`config.mk`:
```
export PLATFORM = asap7
export DESIGN_NAME = vend_sequencer
export DESIGN_NICKNAME = d
export VERILOG_FILES = /design/src/rtl/vend_sequencer.sv
export SDC_FILE = /design/constraint.sdc
export NUM_CORES = 1
export LEC_CHECK = 0
export BUFFER_PORTS_ARGS = -buffer_cell BUFx2_ASAP7_75t_R
export CAP_MARGIN = 20
export CORE_ASPECT_RATIO = 1.25
export CORE_MARGIN = 1
export CORE_UTILIZATION = 36
export CORNER = BC
export DETAILED_ROUTE_END_ITERATION = 16
export REMOVE_ABC_BUFFERS = 1
export SYNTH_ARGS = -nofsm -noshare
export SYNTH_HDL_FRONTEND = slang
export SYNTH_SLANG_ARGS = --single-unit
```
`constraint.sdc`:
```
# times in ps, capacitances in fF
create_clock -name clk -period 855 [get_ports clk]
set_input_delay 171 -clock clk [delete_from_list [all_inputs] [get_ports clk]]
set_output_delay 171 -clock clk [all_outputs]
set_load 3 [all_outputs]
```
`src/rtl/vend_sequencer.sv`:
```
// Vending transaction sequencer: coin credit, price check, dispenser handshake, change return.
// Optional feature: define MULTI_VEND_EN to return to CREDIT after a vend with leftover credit.
module vend_sequencer #(
  parameter int PRICE0         = 25,
  parameter int PRICE1         = 50,
  parameter int PRICE2         = 75,
  parameter int PRICE3         = 100,
  parameter int MAX_CREDIT     = 200,
  parameter int TIMEOUT_CYCLES = 1000
) (
  input  logic       clk,
  input  logic       reset,
  input  logic       coin_valid,
  input  logic [7:0] coin_value,
  input  logic       sel_valid,
  input  logic [1:0] sel_id,
  input  logic       cancel,
  input  logic       vend_ack,
  output logic       vend_req,
  output logic [1:0] vend_id,
  output logic       change_valid,
  output logic [7:0] change_amount,
  output logic [7:0] credit,
  output logic       insufficient,
  output logic       coin_reject,
  output logic       busy
);

  localparam logic [1:0] S_IDLE   = 2'd0;
  localparam logic [1:0] S_CREDIT = 2'd1;
  localparam logic [1:0] S_VEND   = 2'd2;
  localparam logic [1:0] S_CHANGE = 2'd3;

  localparam int TW = $clog2(TIMEOUT_CYCLES + 1);
  localparam logic [TW-1:0] TIMEOUT_LAST = TW'(TIMEOUT_CYCLES - 1);
  localparam logic [8:0]    MAX_SUM      = 9'(MAX_CREDIT);

  logic [1:0]    state, state_n;
  logic [TW-1:0] timer, timer_n;
  logic [7:0]    credit_n, change_amount_n, price;
  logic [1:0]    vend_id_n;
  logic          vend_req_n, change_valid_n, insufficient_n, coin_reject_n, busy_n;
  logic          coin_live, enter_change;
  logic [8:0]    sum;

  always_comb begin
    case (sel_id)
      2'd0:    price = 8'(PRICE0);
      2'd1:    price = 8'(PRICE1);
      2'd2:    price = 8'(PRICE2);
      default: price = 8'(PRICE3);
    endcase
  end

  // NOTE: every signal assigned below gets a default first so no path leaves it unassigned (no latches).
  always_comb begin
    state_n         = state;
    timer_n         = timer;
    credit_n        = credit;
    vend_req_n      = vend_req;
    vend_id_n       = vend_id;
    change_amount_n = change_amount;
    change_valid_n  = 1'b0;
    insufficient_n  = 1'b0;
    coin_reject_n   = 1'b0;
    enter_change    = 1'b0;
    coin_live       = coin_valid && (coin_value != 8'd0);
    sum             = {1'b0, credit} + {1'b0, coin_value};

    // A coin loses to any higher-priority strobe in the same cycle.
    if (coin_live && (cancel || sel_valid)) coin_reject_n = 1'b1;

    case (state)
      S_IDLE: begin
        if (sel_valid && !cancel) begin
          insufficient_n = 1'b1;
        end else if (coin_live && !cancel) begin
          if ({1'b0, coin_value} <= MAX_SUM) begin
            credit_n = coin_value;
            timer_n  = '0;
            state_n  = S_CREDIT;
          end else begin
            coin_reject_n = 1'b1;
          end
        end
      end
      S_CREDIT: begin
        if (cancel) begin
          enter_change = 1'b1;
        end else if (sel_valid && (credit >= price)) begin
          credit_n   = credit - price;
          vend_req_n = 1'b1;
          vend_id_n  = sel_id;
          timer_n    = '0;
          state_n    = S_VEND;
        end else if (!sel_valid && coin_live && (sum <= MAX_SUM)) begin
          credit_n = sum[7:0];
          timer_n  = '0;
        end else begin
          if (sel_valid) insufficient_n = 1'b1;
          else if (coin_live) coin_reject_n = 1'b1;
          if (timer == TIMEOUT_LAST) enter_change = 1'b1;
          else timer_n = timer + 1'b1;
        end
      end
      S_VEND: begin
        if (coin_live) coin_reject_n = 1'b1;
        if (vend_ack) begin
          vend_req_n = 1'b0;
          if (credit == 8'd0) begin
            state_n = S_IDLE;
          end else begin
`ifdef MULTI_VEND_EN
            state_n = S_CREDIT;
            timer_n = '0;
`else
            enter_change = 1'b1;
`endif
          end
        end
      end
      default: begin
        if (coin_live) coin_reject_n = 1'b1;
        credit_n = 8'd0;
        state_n  = S_IDLE;
      end
    endcase

    // Nothing to refund means no change cycle at all.
    if (enter_change) begin
      if (credit_n == 8'd0) begin
        state_n = S_IDLE;
      end else begin
        state_n         = S_CHANGE;
        change_valid_n  = 1'b1;
        change_amount_n = credit_n;
      end
    end

    busy_n = (state_n == S_VEND) || (state_n == S_CHANGE);
  end

  // NOTE: sequential state uses non-blocking assignments so all registers update together at the edge.
  always_ff @(posedge clk) begin
    if (reset) begin
      state         <= S_IDLE;
      timer         <= '0;
      credit        <= 8'd0;
      vend_req      <= 1'b0;
      vend_id       <= 2'd0;
      change_valid  <= 1'b0;
      change_amount <= 8'd0;
      insufficient  <= 1'b0;
      coin_reject   <= 1'b0;
      busy          <= 1'b0;
    end else begin
      state         <= state_n;
      timer         <= timer_n;
      credit        <= credit_n;
      vend_req      <= vend_req_n;
      vend_id       <= vend_id_n;
      change_valid  <= change_valid_n;
      change_amount <= change_amount_n;
      insufficient  <= insufficient_n;
      coin_reject   <= coin_reject_n;
      busy          <= busy_n;
    end
  end

endmodule

```
==> results of run 1 <==
cell families after synthesis:
logic type      synth area share (%)
flops                          20.40
simple gates                   26.66
compound gates                 34.28
xor+xnor                       6.029
buf+inv                        10.02
fa+ha+maj                      2.609
final timing paths:
check / slack [ps] / cells past startpoint / to / startpoint
worst max register to register: 423 / 14 / state[0] / credit[0]
worst min register to register: 41 / 1 / change_amount[3] / change_amount[3]
worst min-delay path: 41 / 1 / change_amount[3] / change_amount[3]
worst max-delay path: 310 / 14 / state[0] / sel_id[0]
critical path, stage by stage:
cell and delay, ps:
BUFx2 23, INVx1 26, AND2x2 22, FAx1 23, INVx1 24, AO21x1 19
AOI22x1 11, AO221x1 31, AO21x1 29, AO21x1 25, AOI21x1 46, AOI21x1 49
AOI21x1 45, AO21x2 24
cell usage after synthesis, drive strengths merged (4+ instances only):
library cell,number
OA21,22
OR2,17
OR4,6
AOI211,15
AO211,4
AO21,34
OAI21,9
INV,49
NOR2,18
AND2,24
OA211,13
BUF,27
AO22,4
AND3,9
XOR2,6
AND4,5
MAJ,5
OR3,23
AOI21,13
AND5,4
NAND2,27
AO221,10
DFFHQN,34
XNOR2,12
metrics by stage:
| step | power (mW) | hold WS, ps | cells | setup WS (ps) | instance area (um^2) |
|---|---|---|---|---|---|
| final | 0.1713 | 40.99 | 523 | 310.1 | 52.50 |
| after global routing | 0.1764 | 43.42 | 523 | 295.8 | 52.50 |
| after CTS | 0.1719 | 41.40 | 523 | 312.4 | 52.50 |
| after detailed placement | 0.1268 | 40.63 | 515 | 262.0 | 51.57 |
| after global placement | 0.1265 | 40.84 | 515 | 267.8 | 51.57 |
| after floorplan | 0.1147 | 38.79 | 383 | 328.2 | 46.06 |
per-layer routing:
layer / up-vias / GRT usage, %
M5: 0 / 1.960
M2: 2049 / 14.66
M6: 0 / 0
M3: 182 / 15.76
M7: - / 0
M4: 27 / 1.439
M1: 1473 / -
flip-flops by register name (all words and copies together) (netlist names):
register	cells
busy	1
change_amount	8
change_valid	1
coin_reject	1
credit	8
insufficient	1
state	1
timer	10
vend_id	2
vend_req	1
power breakdown:
| part | leakage, nW | internal, mW | total [mW] | switching, mW |
|---|---|---|---|---|
| clock | 0.739 | 0.0261 | 0.0464 | 0.0203 |
| sequential | 5.60 | 0.0621 | 0.0651 | 0.00294 |
| combinational | 27.5 | 0.0264 | 0.0599 | 0.0334 |
| total | 33.9 | 0.115 | 0.171 | 0.0566 |
final cells by class:
| class | count | area share [%] |
|---|---|---|
| tap | 94 | 5.221 |
| clock buffer | 8 | 1.777 |
| multi-input combinational | 300 | 64.43 |
| sequential | 34 | 18.88 |
| inverter | 49 | 4.415 |
| timing repair buffer | 38 | 5.276 |
==> impl_results.md, run 1 <==
- Routed WL: around 1100 um
- Hold Fails Final Rpt: 0
- First-pass GRT wire length: about 1700 um
- Commonest cells after routing, fill and taps aside: 41 x INVx1, 39 x BUFx2, 34 x DFFHQNx1
- Largest net degree at the start of global routing: 29
- Final min period: about 540 ps
- Crit-path max FO: 12
- Final setup fails: 0
- Mapped cell area: a little under 50 um^2
- Commonest non-fill, non-tap cell in the layout: INVx1
- Top_reg_cell synth: DFFHQNx1
- Max clock buf depth: 2
- DRC viols: 0
- H-tree depth: 2
- Final ANT Viol Nets: 0
- HP Class: reg -> reg
- Crit share post-route: 63.73%
- Cells after synthesis: slightly above 400
- Proportion of synthesized chip area in sequential cells: 20.40%
- Arr. time, crit path: between 500 and 600 ps
- Die Wd: between 10 and 15 um
- Vias/cell: 7.134
- Crit Path Class: in -> reg
- Clk slew on worst S/H paths: ~15 ps
- Yosys reg bits: 34
- Rel. slew slack: 65.99%
- Crit path launch type: input port
- Routed WL per cell: 2.069 um
- Leak: about 34 nW
- Area fraction of the dominant cell type after synthesis: 20.40%
- Row count: 47
- Syn Area/Cell: around 0.12 um^2
- CTS buffer count: 5
- Final GP Congestion: about 0.55
- RSZ-0062 raised after global routing: false
- Share of cells above drive strength 1: a little under two fifths
- Max IR drop VDD: 0.001038 V
- Synthesis Warnings: 1
- Register area: a little under 10 um^2
- Starting DRT DRC Count: 93
- Overall Global Routing Usage: between 7 and 8%
- Port Buffers: 38
- Skew final: a little over 3 ps
- CTS Sinks: 34
- # fillers: roughly 670
- Gr ovfl total: 0
- Diode count: 0
- M2 Routed Length: roughly 400 um
- Synth top area cells: DFFHQNx1 20%, AO21x1 5.6%, AOI211x1 5.4%
- P&R area growth vs syn: 8.008%
- Post-synth top area cell: DFFHQNx1
- Top Ports: 39
- Core area: about 130 um^2
- Slew at the pin closest to its max-slew limit: about 110 ps
- Vias post-DR: between 3000 and 4000
- Die extent in y: roughly 15 um
- CTS tree: built
- Worst setup EP type: flip-flop
- Vias in the first global route: approximately 3400
- Status: finished, final reports clean
- Final max-slew violation count: 0
- M4 Wirelength: between 60 and 70 um
- Post-synthesis async set-or-reset flop share: 0%
- Post_cts resized: 0
- Die Area: around 190 um^2
- Pre-antenna DRT Iters: 2
- Setup bufs post-CTS: 0
- Net count, final: roughly 450
- Starting density of the core: between 30% and 40%
- Root buf cell: BUFx4
- M3 WL post-DR: between 500 and 600 um
- Fmax: approximately 1.8 GHz
- Hold buffers post-CTS: 0
- Core Util, Final: approximately 40%
- Post-synth cell types: 45
- Clock latency on the worst-skew pair: about 42 ps
- HPWL Detailed: approximately 860 um
- Multi-input logic area: between 30 and 40 um^2
- Final TNS setup: 0 ps
- Pwr Density: 3263 nW/um^2
- Max cap viols: 0
- Top Metal Used: M5
- Worst EP required: 888 ps
Power figures use the tool's default switching activity.
==> run 2, diff against run 1 <==
- clock period: 855 -> 460 ps (I/O delays scaled with it)
==> run 2 against run 1 <==
First-iteration DRC count is 12% higher. Utilization is 1.1 points higher. Combinational power is 95% higher. Sequential share of layout area is 0.52 points lower. Sequential power is 83% higher. Count of clock-buffer cells in the layout is 1 lower. Total power is 100% higher. Cell count is 2.5% higher. Critical endpoint is now change_amount[4]. Routed wire length is 1.4% higher. Non-clock buffer count is 13 higher. Register-to-register slack worse by 370 ps. Critical path type is now reg -> reg.
==> impl_results.md, run 2 (synthesized netlist as in run 1, its figures left out) <==
- Status: finished, final reports clean
- Clk pwr share: 32.6%
- Net count, final: 460
- Hold Fails Final Rpt: 0
- Port Buffers: 38
- Die Area: approximately 190 um^2
- Switching Share: 31.92%
- M2 Track Usage GR: approximately 16%
- HPWL Detailed: 890.2 um
- Post_cts resized: 0
- Gr ovfl total: 0
- M3 WL post-DR: between 500 and 600 um
- Core area: 130.9 um^2
- Final ANT Viol Nets: 0
- Max reg flops: 10
- DRC viols: 0
- Skew final: between 2 and 3 ps
- Inst Count DP: 528
- Worst hold margin: ~40 ps
- Crit share post-route: between 80% and 90%
- Overall Global Routing Usage: 7.225%
- Root buf cell: BUFx4
- Largest reg by FF count: timer
- Max IR drop VDD: roughly 0.0032 V
- Die Wd: between 10 and 15 um
- GR Util M3: roughly 16%
- Routed WL per cell: a little over 2 um
- Max cap viols: 0
- Commonest cells after routing, fill and taps aside: 41 x INVx1, 38 x BUFx2, 34 x DFFHQNx1
- Rel. slew slack: 66.47%
- CTS tree: built
- HP Start: change_amount[3]
- M2 Routed Length: a little over 400 um
- Slew at the pin closest to its max-slew limit: 107.3 ps
- Max clock buf depth: 2
- HP Class: reg -> reg
- Fin cells: about 540
- Internal: approximately 0.24 mW
- Worst EP required: around 500 ps
- Pwr Density: 6498 nW/um^2
- M4 Track Usage GR: 1.047%
- Starting DRT DRC Count: around 100
- Final GP Congestion: 0.5744
- Starting density of the core: between 30% and 40%
- Arr. time, crit path: between 400 and 500 ps
- Vias in the first global route: 3540
- Pre-CTS setup slack: roughly 6 ps
- First-pass GRT wire length: between 1500 and 2000 um
- Largest net degree at the start of global routing: 29
- Final max-slew violation count: 0
- Hold buffers post-CTS: 0
- Setup bufs post-CTS: 0
- Top Ports: 39
- CTS Sinks: 34
- Final min period: slightly above 400 ps
- Clock latency on the worst-skew pair: about 42 ps
- Fmax: ~2.4 GHz
- P&R area growth vs syn: 11.07%
- Clk slew on worst S/H paths: 18 ps
- Crit-path max FO: 7
- Vias/cell: roughly 6.9
- M4 Wirelength: 64 um
- CTS buffer count: 5
- Worst setup EP type: flip-flop
- Crit Path Class: reg -> reg
- GR peak layer: M3
- Leak: between 30 and 40 nW
- Crit path launch type: flip-flop
- Sequential share of power: approximately a third
- Commonest non-fill, non-tap cell in the layout: INVx1
- Biggest registers after layout: timer x10, change_amount x8, credit x8
- P_sw: around 0.11 mW
- Vias post-DR: around 3700
- Reg2reg start: credit[0]
- Diode count: 0
- Routed WL: ~1100 um
- Row count: between 40 and 50
- Pre-antenna DRT Iters: 4
- Final TNS setup: 0 ps
- Final setup fails: 0
- Share of cells above drive strength 1: roughly two fifths
- Die extent in y: between 10 and 15 um
- RSZ-0062 raised after global routing: false
- Share of total power in combinational logic: approximately a third
- Origin of the worst setup path: credit[0]
- H-tree depth: 2
- Final WS setup: roughly 49 ps
[run 2: cell count changes in the layout (fill, tap and decap cells not counted), sizes merged]
| cell | before | now |
|---|---|---|
| BUF | 46 | 58 |
| INV | 49 | 50 |
[run 2: routing by layer]
layer,vias up,part of all wire (%)
M7,-,0
M6,0,0
M5,0,3.3
M4,31,5.8
M3,173,53
M2,2019,37
M1,1500,-
[run 2: area by class of cell]
class | count | area (um^2)
Tap cell | 94 | 2.741
Fill cell | 748 | 76.89
Clock inverter | 1 | 0.1021
Inverter | 49 | 2.318
Sequential cell | 34 | 9.914
Multi-Input combinational cell | 300 | 33.83
Timing Repair Buffer | 51 | 3.907
Clock buffer | 7 | 1.181
[run 2: final timing paths]
| check | endpoint | slack [ps] | depth (start not counted) |
|---|---|---|---|
| max | change_amount[4] | 49 | 15 |
| min | change_amount[3] | 41 | 1 |
| max reg2reg | change_amount[4] | 49 | 15 |
| min reg2reg | change_amount[3] | 41 | 1 |
[run 2: power groups by stage]
stage / clock network [mW] / logic (mW) / registers, mW
floorplan: 0 / 0.0896 / 0.124
global placement: 0 / 0.117 / 0.123
detailed placement: 0 / 0.117 / 0.123
CTS: 0.115 / 0.117 / 0.119
global route: 0.119 / 0.122 / 0.119
finish: 0.114 / 0.117 / 0.119
[run 2: per-stage QoR]
step           total power [mW]  instance area, um^2  util [%]
6_report                 0.3508                53.99     41.25
5_1_grt                  0.3601                53.99     41.25
4_1_cts                  0.3515                53.99     41.25
3_5_place_dp             0.2402                52.71     40.27
3_3_place_gp             0.2398                52.71     40.27
2_1_floorplan            0.2132                46.06         -
[run 2: worst max-delay path: stages, from the launching register on]
cell and delay, ps:
DFFHQNx1 54, INVx2 19, NAND2x1 11, FAx1 29, OR2x2 23, AO221x1 21, AND2x4 17, AOI211x1 11
AO221x1 30, AOI211x1 30, BUFx3 23, OA211x2 22, OA21x2 16, AND4x1 41, AOI21x1 32, OAI21x1 16
==> run 3, diff against run 2 <==
- BUFFER_PORTS_ARGS: -buffer_cell BUFx2_ASAP7_75t_R -> -buffer_cell BUFx3_ASAP7_75t_R
==> run 3 against run 2 <==
Clock power barely moved. Count of clock-buffer cells in the layout rose by 1. Cell count fell by 0.75%. Critical path type unchanged. First-iteration DRC count fell by 28%. Fmax fell by 1.9%. Largest cell class unchanged. Setup slack got worse by 7.8 ps.
==> impl_results.md, run 3 (synthesized netlist as in run 1, its figures left out) <==
- Status: finished, final reports clean
- Final setup fails: 0
- Setup bufs post-CTS: 0
- Vias in the first global route: roughly 3600
- Worst hold margin: 40.97 ps
- Final TNS setup: 0 ps
- Fin cells: between 500 and 600
- Worst setup EP type: flip-flop
- Final ANT Viol Nets: 0
- Hold buffers post-CTS: 0
- Crit path buf inv count: 2
- Commonest cells after routing, fill and taps aside: 47 x BUFx3, 41 x INVx1, 34 x DFFHQNx1
- Largest reg by FF count: timer
- Max reg flops: 10
- Crit path launch type: flip-flop
- DRC viols: 0
- Routed WL per cell: a little over 2 um
- Starting density of the core: roughly 37%
- Top Ports: 39
- Gr ovfl total: 0
- First-pass GRT wire length: 1752 um
- P&R area growth vs syn: 11.52%
- CTS Sinks: 34
- Final WS setup: 41.03 ps
- Clk slew on worst S/H paths: between 15 and 20 ps
- Commonest non-fill, non-tap cell in the layout: BUFx3
- Hold Fails Final Rpt: 0
- Pwr Density: between 6000 and 7000 nW/um^2
- Worst reg2reg setup slack: ~41 ps
- Crit path cell chain: INVx2 > NAND2x1 > FAx1 > AND2x2 > AO221x1 > AND2x4 > XOR2x2 > AOI21x1 > AOI211x1 > BUFx3 > OR5x1 > AND3x1 > AND4x1 > AOI21x1 > AO21x2
- Crit Path Class: reg -> reg
- Net count, final: 456
- Die Wd: approximately 12 um
- Skew final: approximately 2.6 ps
- Overall Global Routing Usage: 7.246%
- Biggest registers after layout: timer x10, change_amount x8, credit x8
- Slowest-stage cell, CP: DFFHQNx1
- Row count: 47
- # fillers: 709
- Max cap viols: 0
- Core area: 130.9 um^2
- Post_cts resized: 0
- Largest net degree at the start of global routing: 29
- Starting DRT DRC Count: 75
- CTS tree: built
- Leak: between 30 and 40 nW
- Crit-path max FO: 7
- Final GP Congestion: 0.5715
- RSZ-0062 raised after global routing: false
- HP Class: reg -> reg
- Rel. slew slack: about three quarters
- Worst EP required: between 400 and 500 ps
- Fmax: between 2 and 2.5 GHz
- HPWL Detailed: slightly below 900 um
- Slew at the pin closest to its max-slew limit: between 70 and 80 ps
- Die Area: between 150 and 200 um^2
- Inst Count DP: ~520
- Final min period: ~420 ps
- Top Family by Delay on Critical Path: simple AND/OR/NAND/NOR gates
- Largest stage delay, worst path: about 56 ps
- Pre-antenna DRT Iters: 2
- CTS buffer count: 5
- Crit share post-route: between 90% and 100%
- Vias post-DR: about 3800
- Root buf cell: BUFx4
- H-tree depth: 2
- Most used cell, CP: AOI21x1
- Pre-CTS setup slack: 7.401 ps
- Share of cells above drive strength 1: between 30% and 40%
- Die extent in y: approximately 15 um
- Arr. time, crit path: 453 ps
- Diode count: 0
- Max clock buf depth: 2
- Final max-slew violation count: 0
- Vias/cell: 7.135
- Routed WL: about 1100 um
- Max IR drop VDD: roughly 0.0029 V
- Clock latency on the worst-skew pair: between 40 and 50 ps
- Port Buffers: 38
run 3: cell count changes in the layout (fill, tap and decap cells not counted):
cell,change
BUFx3,+34
INVx5,-1
BUFx4f,+1
BUFx2,-38
run 3: worst paths after layout:
path                                  startpoint          endpoint  cells after the start
worst min register to register  change_amount[3]  change_amount[3]                      1
worst min-delay path            change_amount[3]  change_amount[3]                      1
worst max-delay path                   credit[0]              busy                     15
worst max register to register         credit[0]              busy                     15
run 3: report_power, final:
part | internal [mW] | switching [mW] | leakage, nW | total, mW
logic | 0.0531 | 0.0635 | 29.5 | 0.117
clock network | 0.0746 | 0.0411 | 1.15 | 0.116
registers | 0.115 | 0.00504 | 5.60 | 0.120
total | 0.243 | 0.110 | 36.2 | 0.353
run 3: area by class of cell:
class                   instances  area [um^2]  share of cell area (%)
multi-input cells             300        33.83                   62.40
flip-flops and latches         34        9.914                   18.29
repair buffers                 47        4.112                   7.585
well taps                      94        2.741                   5.056
inverters                      49        2.318                   4.276
clock buffers                   8        1.298                   2.394
run 3: per-layer routing:
metal	global-route usage, %	part of all wire [%]	wire length (um)
M4	1.308	6.4	70
M7	0	0	0
M3	15.87	53	578
M6	0	0	0
M5	2.373	3.5	38
M2	15.28	37	400
run 3: stage by stage:
| stage | util, % | cell area (um^2) | power, mW |
|---|---|---|---|
| 6_report | 41.42 | 54.21 | 0.3526 |
| 4_1_cts | 41.42 | 54.21 | 0.3535 |
| 3_5_place_dp | 40.43 | 52.91 | 0.2406 |
| 3_3_place_gp | 40.43 | 52.91 | 0.2400 |
| 2_1_floorplan | - | 46.06 | 0.2132 |
| 5_1_grt | 41.42 | 54.21 | 0.3619 |
